The PDK used here is IHP SG13G2 with a modified .lib file: the timing, capacitance and power values were changed, while the .lef, .gds and wire RC files are unchanged. All results below are for the modified .lib, and differ from what the original PDK gives.

[config.mk]
export PLATFORM = ihp-sg13g2
export DESIGN_NAME = seg7_scan_counter
export DESIGN_NICKNAME = d
export VERILOG_FILES = /design/src/rtl/seg7_scan_counter.sv
export SDC_FILE = /design/constraint.sdc
export NUM_CORES = 1
export LEC_CHECK = 0
export ABC_AREA = 0
export CORE_AREA = 18 18 126 209
export CTS_CLUSTER_DIAMETER = 80
export DETAILED_ROUTE_END_ITERATION = 10
export DIE_AREA = 0 0 144 227
export DONT_BUFFER_PORTS = 1
export GPL_ROUTABILITY_DRIVEN = 0
export LIB_FILES = /design/modified/sg13g2_stdcell_typ_1p20V_25C.lib
export PLACE_DENSITY = 0.55
export SYNTH_ARGS = -nofsm -noshare
export SYNTH_HDL_FRONTEND = slang
export SYNTH_SLANG_ARGS = --single-unit
[constraint.sdc]
create_clock -name clk -period 1.9 [get_ports clk]
set_input_delay 0.38 -clock clk [delete_from_list [all_inputs] [get_ports clk]]
set_output_delay 0.38 -clock clk [all_outputs]
set_load 0.05 [all_outputs]
[src/rtl/seg7_scan_counter.sv]
// Multi-digit BCD up/down counter with multiplexed active-low 7-segment scan output.
// Optional leading-zero blanking is enabled by defining SEG7_LEADING_ZERO_BLANK_EN.
module seg7_scan_counter #(
    parameter int DIGITS   = 4,
    parameter int SCAN_DIV = 50000,
    parameter int STEP_DIV = 25000000
) (
    input  logic                  clk,
    input  logic                  rst,
    input  logic                  en,
    input  logic                  up_dn,
    input  logic                  load,
    input  logic [4*DIGITS-1:0]   load_val,
    output logic [4*DIGITS-1:0]   count,
    output logic                  carry,
    output logic [DIGITS-1:0]     digit_sel,
    output logic [6:0]            seg_n
);

    localparam int SCAN_W = $clog2(SCAN_DIV);
    localparam int STEP_W = $clog2(STEP_DIV);
    localparam int IDX_W  = $clog2(DIGITS);

    localparam logic [SCAN_W-1:0] SCAN_LAST = SCAN_W'(SCAN_DIV - 1);
    localparam logic [STEP_W-1:0] STEP_LAST = STEP_W'(STEP_DIV - 1);
    localparam logic [IDX_W-1:0]  IDX_LAST  = IDX_W'(DIGITS - 1);

    logic [SCAN_W-1:0]   scan_cnt;
    logic [STEP_W-1:0]   step_cnt;
    logic                scan_tick;
    logic                step_tick;
    logic [IDX_W-1:0]    idx;

    logic [4*DIGITS-1:0] load_bcd;
    logic [4*DIGITS-1:0] step_bcd;
    logic                ripple;
    logic [3:0]          cur_digit;
    logic [3:0]          sel_digit;
    logic [6:0]          seg_dec;
    logic [6:0]          seg_next;

    assign scan_tick = (scan_cnt == SCAN_LAST);
    assign step_tick = (step_cnt == STEP_LAST);

    always_ff @(posedge clk) begin
        if (rst) begin
            scan_cnt <= '0;
            step_cnt <= '0;
        end else begin
            scan_cnt <= scan_tick ? '0 : scan_cnt + SCAN_W'(1);
            step_cnt <= step_tick ? '0 : step_cnt + STEP_W'(1);
        end
    end

    // Ripple survives past the top digit only when every digit wrapped (all 9s up / all 0s down).
    always_comb begin
        load_bcd  = '0;
        step_bcd  = '0;
        ripple    = 1'b1;
        cur_digit = '0;
        for (int unsigned i = 0; i < DIGITS; i++) begin
            load_bcd[4*i +: 4] = (load_val[4*i +: 4] > 4'd9) ? 4'd0 : load_val[4*i +: 4];
            cur_digit = count[4*i +: 4];
            if (!ripple) begin
                step_bcd[4*i +: 4] = cur_digit;
            end else if (up_dn) begin
                if (cur_digit == 4'd9) begin
                    step_bcd[4*i +: 4] = 4'd0;
                end else begin
                    step_bcd[4*i +: 4] = cur_digit + 4'd1;
                    ripple = 1'b0;
                end
            end else begin
                if (cur_digit == 4'd0) begin
                    step_bcd[4*i +: 4] = 4'd9;
                end else begin
                    step_bcd[4*i +: 4] = cur_digit - 4'd1;
                    ripple = 1'b0;
                end
            end
        end
    end

    always_ff @(posedge clk) begin
        if (rst) begin
            count <= '0;
            carry <= 1'b0;
        end else if (load) begin
            count <= load_bcd;
            carry <= 1'b0;
        end else if (step_tick && en) begin
            count <= step_bcd;
            carry <= ripple;
        end else begin
            carry <= 1'b0;
        end
    end

    always_ff @(posedge clk) begin
        if (rst) begin
            idx <= '0;
        end else if (scan_tick) begin
            idx <= (idx == IDX_LAST) ? '0 : idx + IDX_W'(1);
        end
    end

    assign sel_digit = count[4*idx +: 4];

    always_comb begin
        case (sel_digit)
            4'd0:    seg_dec = 7'b1000000;
            4'd1:    seg_dec = 7'b1111001;
            4'd2:    seg_dec = 7'b0100100;
            4'd3:    seg_dec = 7'b0110000;
            4'd4:    seg_dec = 7'b0011001;
            4'd5:    seg_dec = 7'b0010010;
            4'd6:    seg_dec = 7'b0000010;
            4'd7:    seg_dec = 7'b1111000;
            4'd8:    seg_dec = 7'b0000000;
            4'd9:    seg_dec = 7'b0010000;
            default: seg_dec = 7'b1111111;
        endcase
    end

`ifdef SEG7_LEADING_ZERO_BLANK_EN
    logic [DIGITS-1:0] blank;
    logic              hi_zero;

    // blank[k] is set when digit k and every digit above it are zero; digit 0 always shows.
    always_comb begin
        hi_zero = 1'b1;
        blank   = '0;
        for (int unsigned k = DIGITS; k > 0; k--) begin
            hi_zero    = hi_zero && (count[4*(k-1) +: 4] == 4'd0);
            blank[k-1] = hi_zero;
        end
        blank[0] = 1'b0;
    end

    assign seg_next = blank[idx] ? 7'b1111111 : seg_dec;
`else
    assign seg_next = seg_dec;
`endif

    always_ff @(posedge clk) begin
        if (rst) begin
            digit_sel <= {{(DIGITS-1){1'b1}}, 1'b0};
            seg_n     <= 7'b1000000;
        end else begin
            digit_sel <= ~(DIGITS'(1) << idx);
            seg_n     <= seg_next;
        end
    end

endmodule

[ihp-sg13g2_excerpts/config.mk]
# Excerpt of ihp-sg13g2/config.mk
# The design's config.mk overrides what is set with ?=.
export DONT_USE_CELLS += \
sg13g2_lgcp_1 \
sg13g2_sighold \
sg13g2_slgcp_1 \
sg13g2_dfrbp_2
export CORE_MARGIN ?= 17.5
export PLACE_DENSITY ?= 0.65
export MIN_ROUTING_LAYER    ?= Metal2
export MAX_ROUTING_LAYER    ?= Metal5
[ihp-sg13g2_excerpts/tech.lef]
# Excerpt of ihp-sg13g2/lef/sg13g2_tech.lef
LAYER Metal2
  TYPE ROUTING ;
  DIRECTION VERTICAL ;
  PITCH 0.48 ;
  WIDTH 0.20 ;
END Metal2
LAYER Metal3
  TYPE ROUTING ;
  DIRECTION HORIZONTAL ;
  PITCH 0.42 ;
  WIDTH 0.20 ;
END Metal3
LAYER Metal4
  TYPE ROUTING ;
  DIRECTION VERTICAL ;
  PITCH 0.48 ;
  WIDTH 0.20 ;
END Metal4
LAYER Metal5
  TYPE ROUTING ;
  DIRECTION HORIZONTAL ;
  PITCH 0.42 ;
  WIDTH 0.20 ;
END Metal5
# Excerpt of ihp-sg13g2/lef/sg13g2_stdcell.lef
SITE CoreSite
  CLASS CORE ;
  SIZE 0.48 BY 3.78 ;
END CoreSite
[ihp-sg13g2_excerpts/setRC.tcl]
# Excerpt of ihp-sg13g2/setRC.tcl
# kohm/um and pF/um, for estimates until the routed wires are extracted.
set_layer_rc -layer Metal2 -resistance 2.53519E-03 -capacitance 1.69121E-04
set_layer_rc -layer Metal3 -resistance 1.54329E-03 -capacitance 1.82832E-04
set_layer_rc -layer Metal4 -resistance 6.31424E-04 -capacitance 1.66454E-04
set_layer_rc -layer Metal5 -resistance 6.84051E-04 -capacitance 8.57431E-05
set_wire_rc -signal -resistance 2.07259E-03 -capacitance 1.73072E-04
set_wire_rc -clock -resistance 2.48603E-03 -capacitance 1.44812E-04
[ihp-sg13g2_excerpts/modified/cells.lib]
/* modified .lib: these are not the original PDK's values */
/* An excerpt, not the whole library; the values are the modified ones that the flow read. It holds,
   for a selection of cell families, the type with the most instances after synthesis of run 1. It
   also covers part of the worst setup path after layout of run 1. Some of that path's arcs have
   their delay table, with only the index points near the path's slews and loads. Of an arc's
   conditions, only those that set its delay on the path are kept. The other tables are samples, cut
   to their first index points. Everything else is left out. */
/* /design/modified/sg13g2_stdcell_typ_1p20V_25C.lib (modified) */
library (sg13g2_stdcell_typ_1p20V_25C) {
  delay_model : table_lookup;
  capacitive_load_unit (1,pf);
  leakage_power_unit : "1pW";
  time_unit : "1ns";
  voltage_unit : "1V";
  nom_voltage : 1.2;
  power_lut_template (POWER_7x7ds1) {
    variable_1 : input_transition_time;
    variable_2 : total_output_net_capacitance;
  }
  lu_table_template (TIMING_DELAY_7x7ds1) {
    variable_1 : input_net_transition;
    variable_2 : total_output_net_capacitance;
  }
  power_lut_template (passive_POWER_7x1ds1) {
    variable_1 : input_transition_time;
  }
  cell (sg13g2_a21o_1) {
    area : 12.7008;
    pin (X) {
      direction : "output";
      function : "((A1*A2)+B1)";
      timing () {
        related_pin : "A1";
        timing_sense : positive_unate;
        timing_type : combinational;
        when : "!B1";
        cell_fall (TIMING_DELAY_7x7ds1) {
          index_1 ("0.0186, 0.0966");
          index_2 ("0.001, 0.0234");
          values ( \
            "0.0690235, 0.116753", \
            "0.0914355, 0.139673" \
          );
        }
      }
    }
    pin (A1) {
      direction : "input";
      capacitance : 0.00214689;
    }
    pin (A2) {
      direction : "input";
      capacitance : 0.0022178;
    }
    pin (B1) {
      direction : "input";
      capacitance : 0.00207899;
    }
  }
  cell (sg13g2_a21oi_1) {
    area : 9.072;
    cell_leakage_power : 82.4234;
    pin (Y) {
      direction : "output";
      function : "!((A1*A2)+B1)";
    }
    pin (A1) {
      direction : "input";
      capacitance : 0.002381;
    }
    pin (A2) {
      direction : "input";
      capacitance : 0.0024091;
    }
    pin (B1) {
      direction : "input";
      capacitance : 0.00227385;
    }
  }
  cell (sg13g2_and2_1) {
    area : 9.072;
    cell_leakage_power : 94.9509;
    pin (X) {
      direction : "output";
      function : "(A*B)";
      timing () {
        related_pin : "A";
        timing_sense : positive_unate;
        timing_type : combinational;
        cell_rise (TIMING_DELAY_7x7ds1) {
          index_1 ("0.0186, 0.0966, 0.174");
          index_2 ("0.001, 0.0234");
          values ( \
            "0.0510491, 0.104013", \
            "0.0758351, 0.129549", \
            "0.0921005, 0.14645" \
          );
        }
      }
    }
    pin (A) {
      direction : "input";
      capacitance : 0.00205947;
    }
    pin (B) {
      direction : "input";
      capacitance : 0.00205426;
    }
  }
  cell (sg13g2_buf_1) {
    area : 7.2576;
    cell_leakage_power : 52.9522;
    pin (X) {
      direction : "output";
      function : "A";
      timing () {
        related_pin : "A";
        timing_sense : positive_unate;
        timing_type : combinational;
        cell_fall (TIMING_DELAY_7x7ds1) {
          index_1 ("0.0186, 0.0966, 0.174, 0.3294, 0.6408");
          index_2 ("0.001, 0.0234");
          values ( \
            "0.0405777, 0.0830761", \
            "0.0658206, 0.109445", \
            "0.0811742, 0.125867", \
            "0.102198, 0.149834", \
            "0.129876, 0.182699" \
          );
        }
      }
    }
    pin (A) {
      direction : "input";
      capacitance : 0.00190125;
    }
  }
  cell (sg13g2_dfrbpq_1) {
    area : 48.9888;
    cell_leakage_power : 433.939;
    pin (Q) {
      direction : "output";
      function : "IQ";
      timing () {
        related_pin : "CLK";
        timing_sense : non_unate;
        timing_type : rising_edge;
        cell_rise (TIMING_DELAY_7x7ds1) {
          index_1 ("0.0186, 0.0966, 0.174");
          index_2 ("0.001, 0.0234");
          values ( \
            "0.132865, 0.188323", \
            "0.164801, 0.220747", \
            "0.186619, 0.242462" \
          );
        }
      }
    }
    pin (CLK) {
      direction : "input";
      capacitance : 0.00207726;
      internal_power () {
        rise_power (passive_POWER_7x1ds1) {
          index_1 ("0.0186, 0.0966");
          values ( \
            "0.00684902, 0.00660951" \
          );
        }
      }
    }
    pin (D) {
      direction : "input";
      capacitance : 0.00106471;
    }
    pin (RESET_B) {
      direction : "input";
      capacitance : 0.00381499;
    }
    ff (IQ,IQN) {
      clear : "RESET_B'";
      clocked_on : "CLK";
      next_state : "D";
    }
  }
  cell (sg13g2_inv_1) {
    area : 5.4432;
    cell_leakage_power : 36.5419;
    pin (Y) {
      direction : "output";
      function : "!(A)";
      timing () {
        related_pin : "A";
        timing_sense : negative_unate;
        timing_type : combinational;
        cell_rise (TIMING_DELAY_7x7ds1) {
          index_1 ("0.0186, 0.0966, 0.174");
          index_2 ("0.001, 0.0234");
          values ( \
            "0.0180969, 0.0747093", \
            "0.0350534, 0.112094", \
            "0.0435242, 0.141706" \
          );
        }
      }
    }
    pin (A) {
      direction : "input";
      capacitance : 0.00217926;
    }
  }
  cell (sg13g2_mux2_1) {
    area : 18.144;
    cell_leakage_power : 224.168;
    pin (X) {
      direction : "output";
      function : "(!S*A0)+(S*A1)";
      timing () {
        related_pin : "S";
        timing_sense : negative_unate;
        timing_type : combinational;
        when : "(A0 * !A1)";
        cell_fall (TIMING_DELAY_7x7ds1) {
          index_1 ("0.0966, 0.174");
          index_2 ("0.001, 0.0234");
          values ( \
            "0.20983, 0.290356", \
            "0.235785, 0.316167" \
          );
        }
      }
    }
    pin (A0) {
      direction : "input";
      capacitance : 0.00289177;
    }
    pin (A1) {
      direction : "input";
      capacitance : 0.00299999;
    }
    pin (S) {
      direction : "input";
      capacitance : 0.00525232;
    }
  }
  cell (sg13g2_nand2_1) {
    area : 7.2576;
    cell_leakage_power : 56.8719;
    pin (Y) {
      direction : "output";
      function : "!(A*B)";
    }
    pin (A) {
      direction : "input";
      capacitance : 0.00242418;
    }
    pin (B) {
      direction : "input";
      capacitance : 0.00250162;
    }
  }
  cell (sg13g2_nand4_1) {
    area : 10.8864;
    pin (Y) {
      direction : "output";
      function : "!(A*B*C*D)";
      timing () {
        related_pin : "A";
        timing_sense : negative_unate;
        timing_type : combinational;
        cell_fall (TIMING_DELAY_7x7ds1) {
          index_1 ("0.0966, 0.174, 0.3294");
          index_2 ("0.001, 0.0234");
          values ( \
            "0.106603, 0.344961", \
            "0.13018, 0.387514", \
            "0.163923, 0.464415" \
          );
        }
      }
    }
    pin (A) {
      direction : "input";
      capacitance : 0.00241167;
    }
    pin (B) {
      direction : "input";
      capacitance : 0.00252869;
    }
    pin (C) {
      direction : "input";
      capacitance : 0.00254442;
    }
    pin (D) {
      direction : "input";
      capacitance : 0.00251945;
    }
  }
  cell (sg13g2_nor2_1) {
    area : 7.2576;
    cell_leakage_power : 59.7049;
    pin (Y) {
      direction : "output";
      function : "!(A+B)";
      internal_power () {
        related_pin : "B";
        rise_power (POWER_7x7ds1) {
          index_1 ("0.0186, 0.0966");
          index_2 ("0.001, 0.0234");
          values ( \
            "0.00193233, 0.00229375", \
            "0.00186016, 0.00207464" \
          );
        }
      }
    }
    pin (A) {
      direction : "input";
      capacitance : 0.00285824;
    }
    pin (B) {
      direction : "input";
      capacitance : 0.00274392;
    }
  }
  cell (sg13g2_nor4_2) {
    area : 21.7728;
    pin (Y) {
      direction : "output";
      function : "!(A+B+C+D)";
      timing () {
        related_pin : "C";
        timing_sense : negative_unate;
        timing_type : combinational;
        cell_rise (TIMING_DELAY_7x7ds1) {
          index_1 ("0.0186, 0.0966");
          index_2 ("0.001, 0.0468");
          values ( \
            "0.0713619, 0.285875", \
            "0.0898287, 0.306251" \
          );
        }
      }
    }
    pin (A) {
      direction : "input";
      capacitance : 0.00541335;
    }
    pin (B) {
      direction : "input";
      capacitance : 0.00537413;
    }
    pin (C) {
      direction : "input";
      capacitance : 0.00533174;
    }
    pin (D) {
      direction : "input";
      capacitance : 0.00520193;
    }
  }
  cell (sg13g2_o21ai_1) {
    area : 9.072;
    cell_leakage_power : 53.1888;
    pin (Y) {
      direction : "output";
      function : "!((A1+A2)*B1)";
      timing () {
        related_pin : "A1";
        timing_sense : negative_unate;
        timing_type : combinational;
        cell_rise (TIMING_DELAY_7x7ds1) {
          index_1 ("0.0186, 0.0966");
          index_2 ("0.001, 0.0234");
          values ( \
            "0.090236, 0.301896", \
            "0.12872, 0.345643" \
          );
        }
      }
    }
    pin (A1) {
      direction : "input";
      capacitance : 0.00229265;
    }
    pin (A2) {
      direction : "input";
      capacitance : 0.00227161;
    }
    pin (B1) {
      direction : "input";
      capacitance : 0.00218255;
    }
  }
  cell (sg13g2_or2_1) {
    area : 9.072;
    cell_leakage_power : 65.4901;
    pin (X) {
      direction : "output";
      function : "(A+B)";
      timing () {
        related_pin : "A";
        timing_sense : positive_unate;
        timing_type : combinational;
        cell_rise (TIMING_DELAY_7x7ds1) {
          index_1 ("0.0186, 0.0966");
          index_2 ("0.001, 0.0234");
          values ( \
            "0.0450934, 0.0978728", \
            "0.0748243, 0.128022" \
          );
        }
      }
    }
    pin (A) {
      direction : "input";
      capacitance : 0.00185156;
    }
    pin (B) {
      direction : "input";
      capacitance : 0.00172284;
    }
  }
  cell (sg13g2_tiehi) {
    area : 7.2576;
    cell_leakage_power : 52.2595;
    pin (L_HI) {
      direction : "output";
      function : "1";
    }
  }
  cell (sg13g2_xor2_1) {
    area : 14.5152;
    cell_leakage_power : 170.032;
    pin (X) {
      direction : "output";
      function : "(A^B)";
      timing () {
        related_pin : "A";
        timing_sense : non_unate;
        timing_type : combinational;
        cell_rise (TIMING_DELAY_7x7ds1) {
          index_1 ("0.0186, 0.0966, 0.174");
          index_2 ("0.001, 0.0234, 0.039");
          values ( \
            "0.0687097, 0.22308, 0.328809", \
            "0.102187, 0.261807, 0.36788", \
            "0.122674, 0.294407, 0.401367" \
          );
        }
      }
      internal_power () {
        related_pin : "B";
        rise_power (POWER_7x7ds1) {
          index_1 ("0.0186, 0.0966, 0.174");
          index_2 ("0.001, 0.0234");
          values ( \
            "0.00697626, 0.00656519", \
            "0.00629211, 0.0062376", \
            "0.0061393, 0.00616009" \
          );
        }
      }
    }
    pin (A) {
      direction : "input";
      capacitance : 0.00488348;
    }
    pin (B) {
      direction : "input";
      capacitance : 0.00436527;
    }
  }
}
The following results are with the modified .lib, not the original.
## Word level (Yosys, flattened, before mapping)

Memory sizes are Yosys's and may differ from the RTL's. A register that Yosys moved wholly into a read port is not among the register bits.
Index checks and enable logic that the tools add are counted.

- Register bits: 64
- Bits in read-only memories: 112
- Input bits: 21
- Logic and storage cells: 88
- Memories kept: 1

- Add/sub/neg operators: 11
- Order comparisons: 4
- Equality and inequality tests: 7
- Shift operators: 2
- Mux-type cells: 36
- Bitwise operators: 3
- Reductions and logical operators: 15

Memories:

| name | words | bits a word | read ports | clocked after Yosys merged registers in | write ports | RTL line | text |
|---|---|---|---|---|---|---|---|
| (no name shown) | 16 | 7 | 1 | 1 | 0 | 110 | `case (sel_digit)` |

Operators by type and width:

| cell | count |
|---|---|
| 2-to-1 mux 4 bit | 19 |
| 2-to-1 mux 16 bit | 2 |
| adder 25 x 1 -> 25 bit (second input constant) | 1 |
| == test 25 bit (second input constant) | 1 |
| adder 16 x 1 -> 16 bit (second input constant) | 1 |
| adder 4 x 1 -> 4 bit (second input constant) | 4 |
| == test 16 bit (second input constant) | 1 |
| == test 4 bit (second input constant) | 4 |
| greater-than comparator 4 bit (second input constant) | 4 |
| logical NOT 4 bit | 4 |
| variable part select 16 x 5 -> 4 bit | 1 |
| subtractor 4 x 1 -> 4 bit (second input constant) | 4 |
| 2-to-1 mux 1 bit | 14 |
| nonzero test 2 bit | 4 |
| AND reduction 2 bit | 3 |
| inverter 4 bit | 1 |
| OR reduction 2 bit | 2 |
| OR reduction 4 bit | 1 |
| << shifter 1 x 2 -> 4 bit (first input constant) | 1 |
| adder 2 x 1 -> 2 bit (second input constant) | 1 |
| == test 2 bit (second input constant) | 1 |
| 2-to-1 mux 2 bit | 1 |
| inverter 1 bit | 2 |
| logical AND 1 bit | 1 |

## Logic depth before layout (Yosys ltp)

Gate-level depths: netlist of run 1.

- Depth in word-level cells: 8
- Gate-level depth with buffers: 9
- Mapped depth without buffers: 6

## Worst setup path before layout of run 1

OpenSTA, ideal clock, no wires.

- Path kind: input -> register
- From: input port up_dn
- To: register count[12]
- Arrival time: 1.241 ns
- Required time: 1.796 ns
- Setup slack: 0.555 ns
- Stages on the path: 8
- Cells stage by stage: buf_1 > nor3_1 > o21ai_1 > or2_2 > buf_2 > nor4_2 > mux2_2 > nand2_2

- Longest elaborated chain between the ends: 5
- Elaborated cells on any way between the ends: 11
- Classes of those cells: 9 x mux; 2 x reduce/logical

RTL lines:

| element | RTL line | text |
|---|---|---|
| start, declared | 11 | `input logic up_dn,` |
| 2-to-1 mux 1 bit | 66 | `end else if (up_dn) begin` |
| 2-to-1 mux 1 bit (2 in a row) | 64 | `if (!ripple) begin` |
| nonzero test 2 bit (no source line) | -- |  |
| AND reduction 2 bit (no source line) | -- |  |
| end signal, assigned | 89 | `count <= load_bcd;` |
| end signal, assigned | 92 | `count <= step_bcd;` |
| end, declared | 14 | `output logic [4*DIGITS-1:0] count,` |

Several ways; a longest one is shown, not always the timed one. The select of a mux whose other input is x is not followed.
A chain may end at the register's enable or synchronous reset.

## Worst setup path after layout of run 1

- From: register step_cnt[11]
- To: register count[7]

- Longest elaborated chain between the ends: 4

RTL lines:

| element | RTL line | text |
|---|---|---|
| start, declared | 29 | `logic [STEP_W-1:0] step_cnt;` |
| start signal, assigned | 51 | `step_cnt <= step_tick ? '0 : step_cnt + STEP_W'(1);` |
| == test 25 bit | 43 | `assign step_tick = (step_cnt == STEP_LAST);` |
| logical AND 1 bit | 91 | `end else if (step_tick && en) begin` |
| nonzero test 2 bit (no source line) | -- |  |
| AND reduction 2 bit (no source line) | -- |  |

No other way between the ends.

## The excerpt's cells in the synthesized netlist of run 1

Cells by type:

| cell | count | area of all instances (µm²) |
|---|---|---|
| nor2_1 | 73 | 529.8 |
| dfrbpq_1 | 71 | 3478.2 |
| nand2_1 | 36 | 261.3 |
| buf_1 | 33 | 239.5 |
| o21ai_1 | 31 | 281.2 |
| xor2_1 | 27 | 391.9 |
| a21oi_1 | 22 | 199.6 |
| and2_1 | 16 | 145.2 |
| inv_1 | 16 | 87.1 |
| nand4_1 | 15 | 163.3 |
| a21o_1 | 9 | 114.3 |
| or2_1 | 8 | 72.6 |
| mux2_1 | 7 | 127.0 |
| nor4_2 | 3 | 65.3 |
| tiehi | 1 | 7.3 |
| other types (25) | 139 | 1781.4 |
| total | 507 | 7945.0 |

## Cell delays on the worst setup path of the routed design of run 1

Loads are pin plus wire capacitance. Wire resistance can move a delay away from a plain table lookup.

- Path kind: register -> register
- Clock arrival at the launching flip-flop: 0.1985 ns

Arc by arc:

| cell | pins | edges | wire delay to the input (ns) | input transition (ns) | output load (pF) | cell delay (ns) | arrival at the output (ns) |
|---|---|---|---|---|---|---|---|
| dfrbpq_1 | CLK -> Q | rise -> rise | 0.0000 | 0.0177 | 0.0198 | 0.1790 | 0.3775 |
| nand4_1 | C -> Y | rise -> fall | 0.0002 | 0.0748 | 0.0040 | 0.1558 | 0.5334 |
| buf_1 | A -> X | fall -> fall | 0.0000 | 0.1078 | 0.0190 | 0.1030 | 0.6365 |
| nor4_2 | C -> Y | fall -> rise | 0.0003 | 0.0526 | 0.0103 | 0.1230 | 0.7599 |
| nand4_1 | A -> Y | rise -> fall | 0.0000 | 0.1164 | 0.0208 | 0.3277 | 1.0876 |
| buf_1 | A -> X | fall -> fall | 0.0003 | 0.3312 | 0.0136 | 0.1291 | 1.2170 |
| nor2_1 | B -> Y | fall -> rise | 0.0001 | 0.0446 | 0.0177 | 0.1128 | 1.3299 |
| mux2_1 | S -> X | rise -> fall | 0.0002 | 0.1265 | 0.0036 | 0.2294 | 1.5595 |
| a21o_1 | A1 -> X | fall -> fall | 0.0000 | 0.0507 | 0.0019 | 0.0802 | 1.6398 |

- Arrival time: 1.6398 ns
- Required time: 2.0053 ns
- Setup slack: 0.3655 ns

The following results are with the modified .lib, not the original.
==> impl_metrics.ini, run 1 <==
[sta]
drv_fanout = 1
hold_viol_final = 0
setup_slack_ns = 0.3655
rsz0062_at_grt = false
maxSlewViolCount = 0
max_freq_ghz = 0.6517
tightest_slew_ns = 0.3312
setup_tns_ns = 0
worst_hold_slack_ns = 0.2273
finalCriticalPeriod_ns = 1.534
slew-limit-headroom = 0.8679
finalCritPeriodShare = 0.8076
finalSetupViolCount = 0
skew_ns = 0.005712

[status]
failed_checks = fanout limit
outcome = finished with violations

[clock_network]
cts_tree = built
cts.repair.resized = 0
clk_latency_ns = 0.20
htreeDepth = 4
numCtsBuffers = 17
cts_setup_buffers = 0
clock-sinks = 71
clockBufferDepth = 2
path_clk_slew_ns = 0.02
hold_buffers = 0
root_buffer = buf_8

[routing]
avgRoutedWirePerCell_um = 23.63
drt_iter0_markers = 92
via_count = 3454
ant_nets = 0
drt-pass1-iter-count = 4
route.detailed.drc = 0
avgViaCountPerCell = 5.815
wl_um = 14040

[worst_hold_path]
hold_path_class = input pin to flop

[floorplanning]
fp.dieArea_sq_um = 32690
die_x_um = 144
initial_utilization = 0.3910
core_sq_um = 20320
die_h_um = 227
n_tap_cell = 0
num_rows = 50
io_pins = 49

[cells_and_area]
finalNetCount = 608
drive_gt1_frac = 0.05387
final_cell_mix = nor2_1, dfrbpq_1, tiehi, nand2_1, buf_1
fill_cells = 1255
multiInputGateArea_sq_um = 3910
seq_area_sq_um = 3478
n_antenna_cell = 0
design_area_sq_um = 9057
final_common_cell = nor2_1
areaGrowthSynthToFinish_pct = 14.00

[global_route]
grt_pass1_vias = 3390
grt_usage = 0.06170
grt_pass1_wl_um = 22510
grt_max_degree = 40
grt.overflow.total = 0
antenna_found_initial = 0

[place]
io_buffers = 0
postPlaceCellArea_sq_um = 8259
dp_hpwl_um = 10780
dp_slack_ns = 0.3627

[yosys]
synth_cell_types = 40
ys_ff_latch = 71
syn_avg_cell_area_sq_um = 15.67
ys_seq_area_frac = 0.4378
synthCells = 507
synth_warnings = 1
syn-cell-area_sq_um = 7945

[power]
pwr-share-comb = 0.060
max-vdd-ir-drop_mv = 4.699
p_int_mw = 2.277
netSwitchingFraction = 0.2110
power_density_nw_per_um2 = 318.8
power_switching_mw = 0.6092
pwr-share-clk = 0.483
p_seq_frac = 0.457
power_mw = 2.887
power_leakage_nw = 645.8

[critical_path]
cpPeakStageDelay_ns = 0.33
cp-start-kind = flop
critPathKind = flop to flop
crit_family = simple AND/OR/NAND/NOR gates
cp.required_ns = 2.01
slowest_stage = nand4_1
end_kind = flop
critPathArrivalTime_ns = 1.64
worstPathMaxFanout = 5
path_buf_inv = 2
crit_chain = nand4_1 -> buf_1 -> nor4_2 -> nand4_1 -> buf_1 -> nor2_1 -> mux2_1 -> a21o_1

[flow_run]
cap_violations = 0
==> layer usage <==
layer   vias to the layer above  GRT usage  wire length [um]
Metal5                        -          0                 0
Metal4                        0          0               346
Metal3                       48    0.08330              5307
Metal2                     1535     0.1763              8382
Metal1                     1871          -                 -
==> kinds of logic (layout without fill, tap and decap cells) <==
logic type,count (synthesis),count (layout),synth area share
flops,71,71,0.4378
simple gates,232,232,0.2601
mux,13,13,0.04019
xor+xnor,51,51,0.09318
other cells,1,71,0.0009135
compound gates,77,77,0.09862
buf+inv,62,79,0.06920
==> registers in the layout, summed over array words and instances (netlist names) <==
register   flops
count         16
idx            2
seg_n          7
step_cnt      25
scan_cnt      16
digit_sel      4
carry          1
==> cell usage after synthesis <==
master | instances | area share
mux2_1 | 7 | 0.016
nand2_2 | 1 | 0.0014
or4_2 | 1 | 0.0021
or4_1 | 1 | 0.0018
nand4_1 | 15 | 0.021
dfrbpq_1 | 71 | 0.44
a221oi_1 | 6 | 0.011
a21oi_1 | 22 | 0.025
tiehi | 1 | 0.00091
and2_1 | 16 | 0.018
nor2_2 | 2 | 0.0027
xor2_1 | 27 | 0.049
buf_2 | 1 | 0.0011
buf_8 | 6 | 0.018
inv_2 | 2 | 0.0018
nor3_1 | 9 | 0.010
nand2b_1 | 12 | 0.014
a21o_1 | 9 | 0.014
a21oi_2 | 1 | 0.0018
or2_1 | 8 | 0.0091
buf_1 | 33 | 0.030
inv_1 | 16 | 0.011
nand2_1 | 36 | 0.033
mux2_2 | 2 | 0.0050
nor4_1 | 10 | 0.014
nand3_1 | 20 | 0.023
a22oi_1 | 8 | 0.011
nor2_1 | 73 | 0.067
or3_1 | 1 | 0.0016
xnor2_1 | 24 | 0.044
mux4_1 | 4 | 0.019
nor2b_1 | 10 | 0.011
buf_4 | 4 | 0.0073
nor3_2 | 1 | 0.0021
or2_2 | 2 | 0.0027
and3_1 | 6 | 0.0096
o21ai_1 | 31 | 0.035
and4_1 | 2 | 0.0037
nor4_2 | 3 | 0.0082
nand3b_1 | 3 | 0.0048
==> final timing paths <==
| path | cells past startpoint | startpoint | slack [ns] | endpoint |
|---|---|---|---|---|
| setup / recovery | 8 | step_cnt[11] | 0.37 | count[7] |
| hold / removal | 1 | rst | 0.23 | digit_sel[0] |
| setup reg to reg | 8 | step_cnt[11] | 0.37 | count[7] |
| hold reg to reg | 1 | scan_cnt[0] | 0.25 | scan_cnt[0] |
==> per-stage QoR <==
stage / utilization / cells
finish: 0.4457 / 594
global route: 0.4457 / 594
CTS: 0.4457 / 594
detailed placement: 0.4064 / 568
global placement: 0.4064 / 568
floorplan: - / 577
==> power by group through the flow <==
stage	Sequential [mW]	Clock (mW)	Combinational (mW)
after floorplan	1.33	0	0.141
after CTS	1.32	1.44	0.171
after global routing	1.32	1.50	0.197
after detailed placement	1.33	0	0.169
after global placement	1.33	0	0.166
final	1.32	1.40	0.173
==> cell type report <==
type	instances	area share
Tie cell	71	0.05689
Multi-Input combinational cell	373	0.4317
Timing Repair Buffer	35	0.02804
Clock inverter	9	0.005409
Clock buffer	17	0.08273
Sequential cell	71	0.3840
Inverter	18	0.01122
(Power assumes the default switching activity.)
==> run 2, diff against run 1 <==
- PLACE_DENSITY: 0.55 -> 0.57
- clock period: 1.9 -> 1.4 ns (I/O delays scaled with it)
The following results are with the modified .lib, not the original.
==> run 2 against run 1 <==
Net effect:
- the run still ends with fanout limit unresolved
- sequential cell count stayed put
- clock skew about the same
- worst setup slack worse by 0.28 ns
- critical path type unchanged
- largest cell class unchanged
==> impl_metrics.ini, run 2 (synthesized netlist as in run 1, its figures left out) <==
[floorplanning]
core_sq_um = 20320
initial_utilization = 0.3910
die_h_um = 227
num_rows = 50
io_pins = 49
fp.dieArea_sq_um = 32690
n_tap_cell = 0
die_x_um = 144

[sta]
skew_ns = 0.005511
hold_viol_final = 0
maxSlewViolCount = 0
finalCritPeriodShare = 0.9366
slew-limit-headroom = 0.8941
drv_fanout = 1
finalCriticalPeriod_ns = 1.311
max_freq_ghz = 0.7626
tightest_slew_ns = 0.2657
finalSetupViolCount = 0

[clock_network]
cts_tree = built
root_buffer = buf_8
path_clk_slew_ns = 0.02
clock-sinks = 71
clockBufferDepth = 2
hold_buffers = 0
htreeDepth = 4
clk_latency_ns = 0.20
numCtsBuffers = 17

[routing]
avgViaCountPerCell = 5.742
wl_metal3_um = 5538
wl_um = 14440
via_count = 3497
highest_layer = Metal4
avgRoutedWirePerCell_um = 23.71
route.detailed.drc = 0
drt_iter0_markers = 218
dr_wl_metal4_um = 270
drt-pass1-iter-count = 4
wl_metal2_um = 8633
ant_nets = 0

[place]
io_buffers = 0
dp_hpwl_um = 11000

[cells_and_area]
drive_gt1_frac = 0.06076
final_util = 0.4515
largest-register = step_cnt
finalNetCount = 623
areaGrowthSynthToFinish_pct = 15.48
final_common_cell = nor2_1
n_antenna_cell = 0
largest_reg_flops = 25
reg_top3 = step_cnt x25, count x16, scan_cnt x16
final_cell_mix = nor2_1, tiehi, dfrbpq_1, buf_1, nand2_1
fill_cells = 1232

[global_route]
grt_pass1_vias = 3376
grt_pass1_wl_um = 22770
antenna_found_initial = 0
grt_max_degree = 40
grt.overflow.total = 0
grt_usage = 0.06198

[power]
power_leakage_nw = 643.0
power_mw = 3.919
power_density_nw_per_um2 = 427.2
max-vdd-ir-drop_mv = 5.633

[critical_path]
r2r_cells = 8
end_kind = flop
worstPathMaxFanout = 5
critPathKind = flop to flop
cp.required_ns = 1.49
critPathArrivalTime_ns = 1.40
cp-start-kind = flop

[status]
failed_checks = fanout limit
outcome = finished with violations

[worst_hold_path]
min_path_cells = 1
hold_path_class = input pin to flop

[flow_run]
cap_violations = 0
-- run 2: changes by cell type in the layout (fill, tap and decap cells not counted), sizes merged --
cell,previous run,this run
buf,52,67
-- run 2: path summary, 6_finish.rpt --
path,startpoint,to,slack [ns]
min reg2reg,step_cnt[0],step_cnt[0],0.25
min,rst,scan_cnt[1],0.13
max,step_cnt[11],count[12],0.09
max reg2reg,step_cnt[11],count[12],0.09
-- run 2: layout make-up --
| type | instances | area [sq um] | area share |
|---|---|---|---|
| Sequential cell | 71 | 3484 | 0.3797 |
| Timing Repair Buffer | 50 | 366.5 | 0.03994 |
| Tie cell | 71 | 515.3 | 0.05616 |
| Multi-Input combinational cell | 373 | 3910 | 0.4261 |
| Inverter | 18 | 101.6 | 0.01107 |
| Clock inverter | 9 | 48.99 | 0.005339 |
| Clock buffer | 17 | 749.3 | 0.08167 |
-- run 2: metal layers --
metal / global-route usage / vias up
Metal1: - / 1899
Metal2: 0.1782 / 1544
Metal3: 0.08288 / 54
Metal4: 0 / 0
Metal5: 0 / -
-- run 2: where the power goes --
group          switching (mW)  internal (mW)
Combinational           0.163         0.0786
Clock                   0.612           1.28
Sequential             0.0504           1.73
Total                   0.826           3.09
-- run 2: stage by stage --
stage	TNS (ns)	hold slack, ns	instance area, sq um	setup WS, ns	cells
2_1_floorplan	0	0.2209	8453	0.07437	577
3_3_place_gp	0	0.2326	8324	0.02333	577
3_5_place_dp	-0.06108	0.2451	8324	-0.04014	577
4_1_cts	0	0.1111	9132	0.03045	604
5_1_grt	-0.008074	0.1167	9175	-0.008074	609
6_report	0	0.1262	9175	0.08877	609
-- run 2: what timing repair did --
item	CTS	global route
cloned	0	0
setup buffers	1	5
setup endpoints to repair	3	6
pin swaps	1	4
resized for setup	0	4
-- run 2: critical path: stages (launching register included) --
cell,delay [ns]
dfrbpq_2,0.16
nand4_1,0.13
buf_2,0.09
nor4_2,0.08
nand4_1,0.17
buf_2,0.10
nor4_2,0.16
mux2_2,0.26
nand2_2,0.05
==> run 3, diff against run 2 <==
- GPL_TIMING_DRIVEN: unset -> 0
- RECOVER_POWER: unset -> 25
The following results are with the modified .lib, not the original.
==> run 3 against run 2 <==
Net effect:
- the flow still finishes with violations (fanout limit)
- cell area rose by 4.8%
- worst hold slack improved by 0.061 ns
- combinational power grew 12%
- wire length grew 13%
- utilization rose by 2.2 points
- sequential share of layout area decreased by 1.6 points
- count of clock-buffer cells in the layout did not move
- fmax is 5.0% lower
- first-iteration DRC count increased by 65%
- sequential cell count unchanged
- clock power about the same
==> impl_metrics.ini, run 3 (synthesized netlist as in run 1, its figures left out) <==
[floorplanning]
die_h_um = 227
fp.dieArea_sq_um = 32690
core_sq_um = 20320
n_tap_cell = 0
initial_utilization = 0.3910
die_x_um = 144
num_rows = 50
io_pins = 49

[place]
dp_slack_ns = -0.1686
dp_hpwl_um = 13040
io_buffers = 0

[worst_hold_path]
min_path_cells = 2
hold_path.startpoint = load_val[5]
hold_path_class = input pin to flop
min_to = count[7]

[routing]
avgViaCountPerCell = 5.991
avgRoutedWirePerCell_um = 25.01
route.detailed.drc = 0
wl_um = 16350
drt_iter0_markers = 360
drt-pass1-iter-count = 4
via_count = 3918
ant_nets = 0

[cells_and_area]
areaGrowthSynthToFinish_pct = 21.03
finalNetCount = 668
final_common_cell = buf_1
largest-register = step_cnt
n_antenna_cell = 0
final_cell_mix = buf_1, nor2_1, tiehi, dfrbpq_1, nand2_1
reg_top3 = step_cnt x25, count x16, scan_cnt x16
drive_gt1_frac = 0.08410
largest_reg_flops = 25

[global_route]
grt_pass1_vias = 3520
grt_usage = 0.06909
grt.overflow.total = 0
grt_pass1_wl_um = 24620
grt_max_degree = 17
antenna_found_initial = 0

[clock_network]
clock-sinks = 71
path_clk_slew_ns = 0.02
root_buffer = buf_8
clk_latency_ns = 0.21
numCtsBuffers = 17
hold_buffers = 0
clockBufferDepth = 2
htreeDepth = 4
cts_tree = built

[sta]
setup_slack_ns = 0.02008
finalSetupViolCount = 0
tightest_slew_ns = 0.2913
maxSlewViolCount = 0
finalCritPeriodShare = 0.9857
drv_fanout = 1
hold_viol_final = 0
finalCriticalPeriod_ns = 1.380
rsz0062_at_grt = true
max_freq_ghz = 0.7247
skew_ns = 0.01006
slew-limit-headroom = 0.8838

[critical_path]
r2r_cells = 9
cp-startpoint = count[4]
worstPathMaxFanout = 8
cp-start-kind = flop
r2r-start = count[4]
critPathArrivalTime_ns = 1.47
cp.required_ns = 1.49
r2r_slack_ns = 0.02
rr_endpoint = count[12]
critPathKind = flop to flop
end_kind = flop

[power]
p_seq_frac = 0.455
netSwitchingFraction = 0.2201
power_switching_mw = 0.8783
p_int_mw = 3.112
max-vdd-ir-drop_mv = 11.60
power_density_nw_per_um2 = 415.0
pwr-share-clk = 0.478
power_leakage_nw = 614.8
power_mw = 3.991
pwr-share-comb = 0.068

[flow_run]
cap_violations = 0

[status]
failed_checks = fanout limit
outcome = finished with violations
## run 3: timing repair
item,CTS,global route
setup buffers,4,20
pin swaps,3,8
resized for setup,4,7
setup endpoints to repair,24,17
## run 3: per-layer routing
layer   GRT usage  part of all wire  vias to the layer above  wire, um
Metal2     0.2118              0.60                     1775      9821
Metal3    0.08193              0.35                      145      5696
Metal5          0                 0                        -         0
Metal4  0.0009977             0.051                        0       836
Metal1          -                 -                     1998         -
## run 3: area by class of cell
class	count	area, sq um
Buffer	43	408.2
Clock buffer	17	749.3
Tie cell	71	515.3
Sequential cell	71	3495
Fill cell	1230	10710
Timing Repair Buffer	52	384.7
Clock inverter	9	48.99
Inverter	18	101.6
Multi-Input combinational cell	373	3914
## run 3: how the worst max path moves through the flow
| stage | endpoint | slack (ns) | cells after the start |
|---|---|---|---|
| 6_report | count[12] | 0.02 | 9 |
| 5_1_grt | count[12] | -0.05 | 8 |
| 4_1_cts | seg_n[6] | 0.002 | 7 |
| 3_5_place_dp | count[12] | -0.17 | 7 |
| 3_3_place_gp | count[15] | -0.16 | 7 |
| 2_1_floorplan | count[12] | 0.07 | 7 |
## run 3: per-stage QoR
stage	TNS [ns]	util	cells	hold WS (ns)	cell area, sq um
floorplan	0	-	577	0.2209	8453
global placement	-0.9161	0.4160	577	0.2432	8453
detailed placement	-1.175	0.4260	605	0.2488	8657
CTS	0	0.4672	635	0.1737	9495
global route	-0.09988	0.4732	654	0.1673	9616
finish	0	0.4732	654	0.1870	9616
## run 3: worst max-delay path, stage by stage (launching register included)
cell and delay [ns]:
dfrbpq_2 0.22, buf_1 0.10, buf_1 0.11, and3_1 0.10
o21ai_1 0.07, or2_2 0.11, buf_2 0.07, nor4_2 0.16
mux2_2 0.27, nand2_2 0.05
## run 3: power by group through the flow
stage | Sequential (mW) | Clock [mW] | Combinational, mW
after floorplan | 1.81 | 0 | 0.191
after global routing | 1.82 | 2.02 | 0.305
after global placement | 1.82 | 0 | 0.240
final | 1.81 | 1.91 | 0.270
after CTS | 1.82 | 1.95 | 0.266
after detailed placement | 1.83 | 0 | 0.263
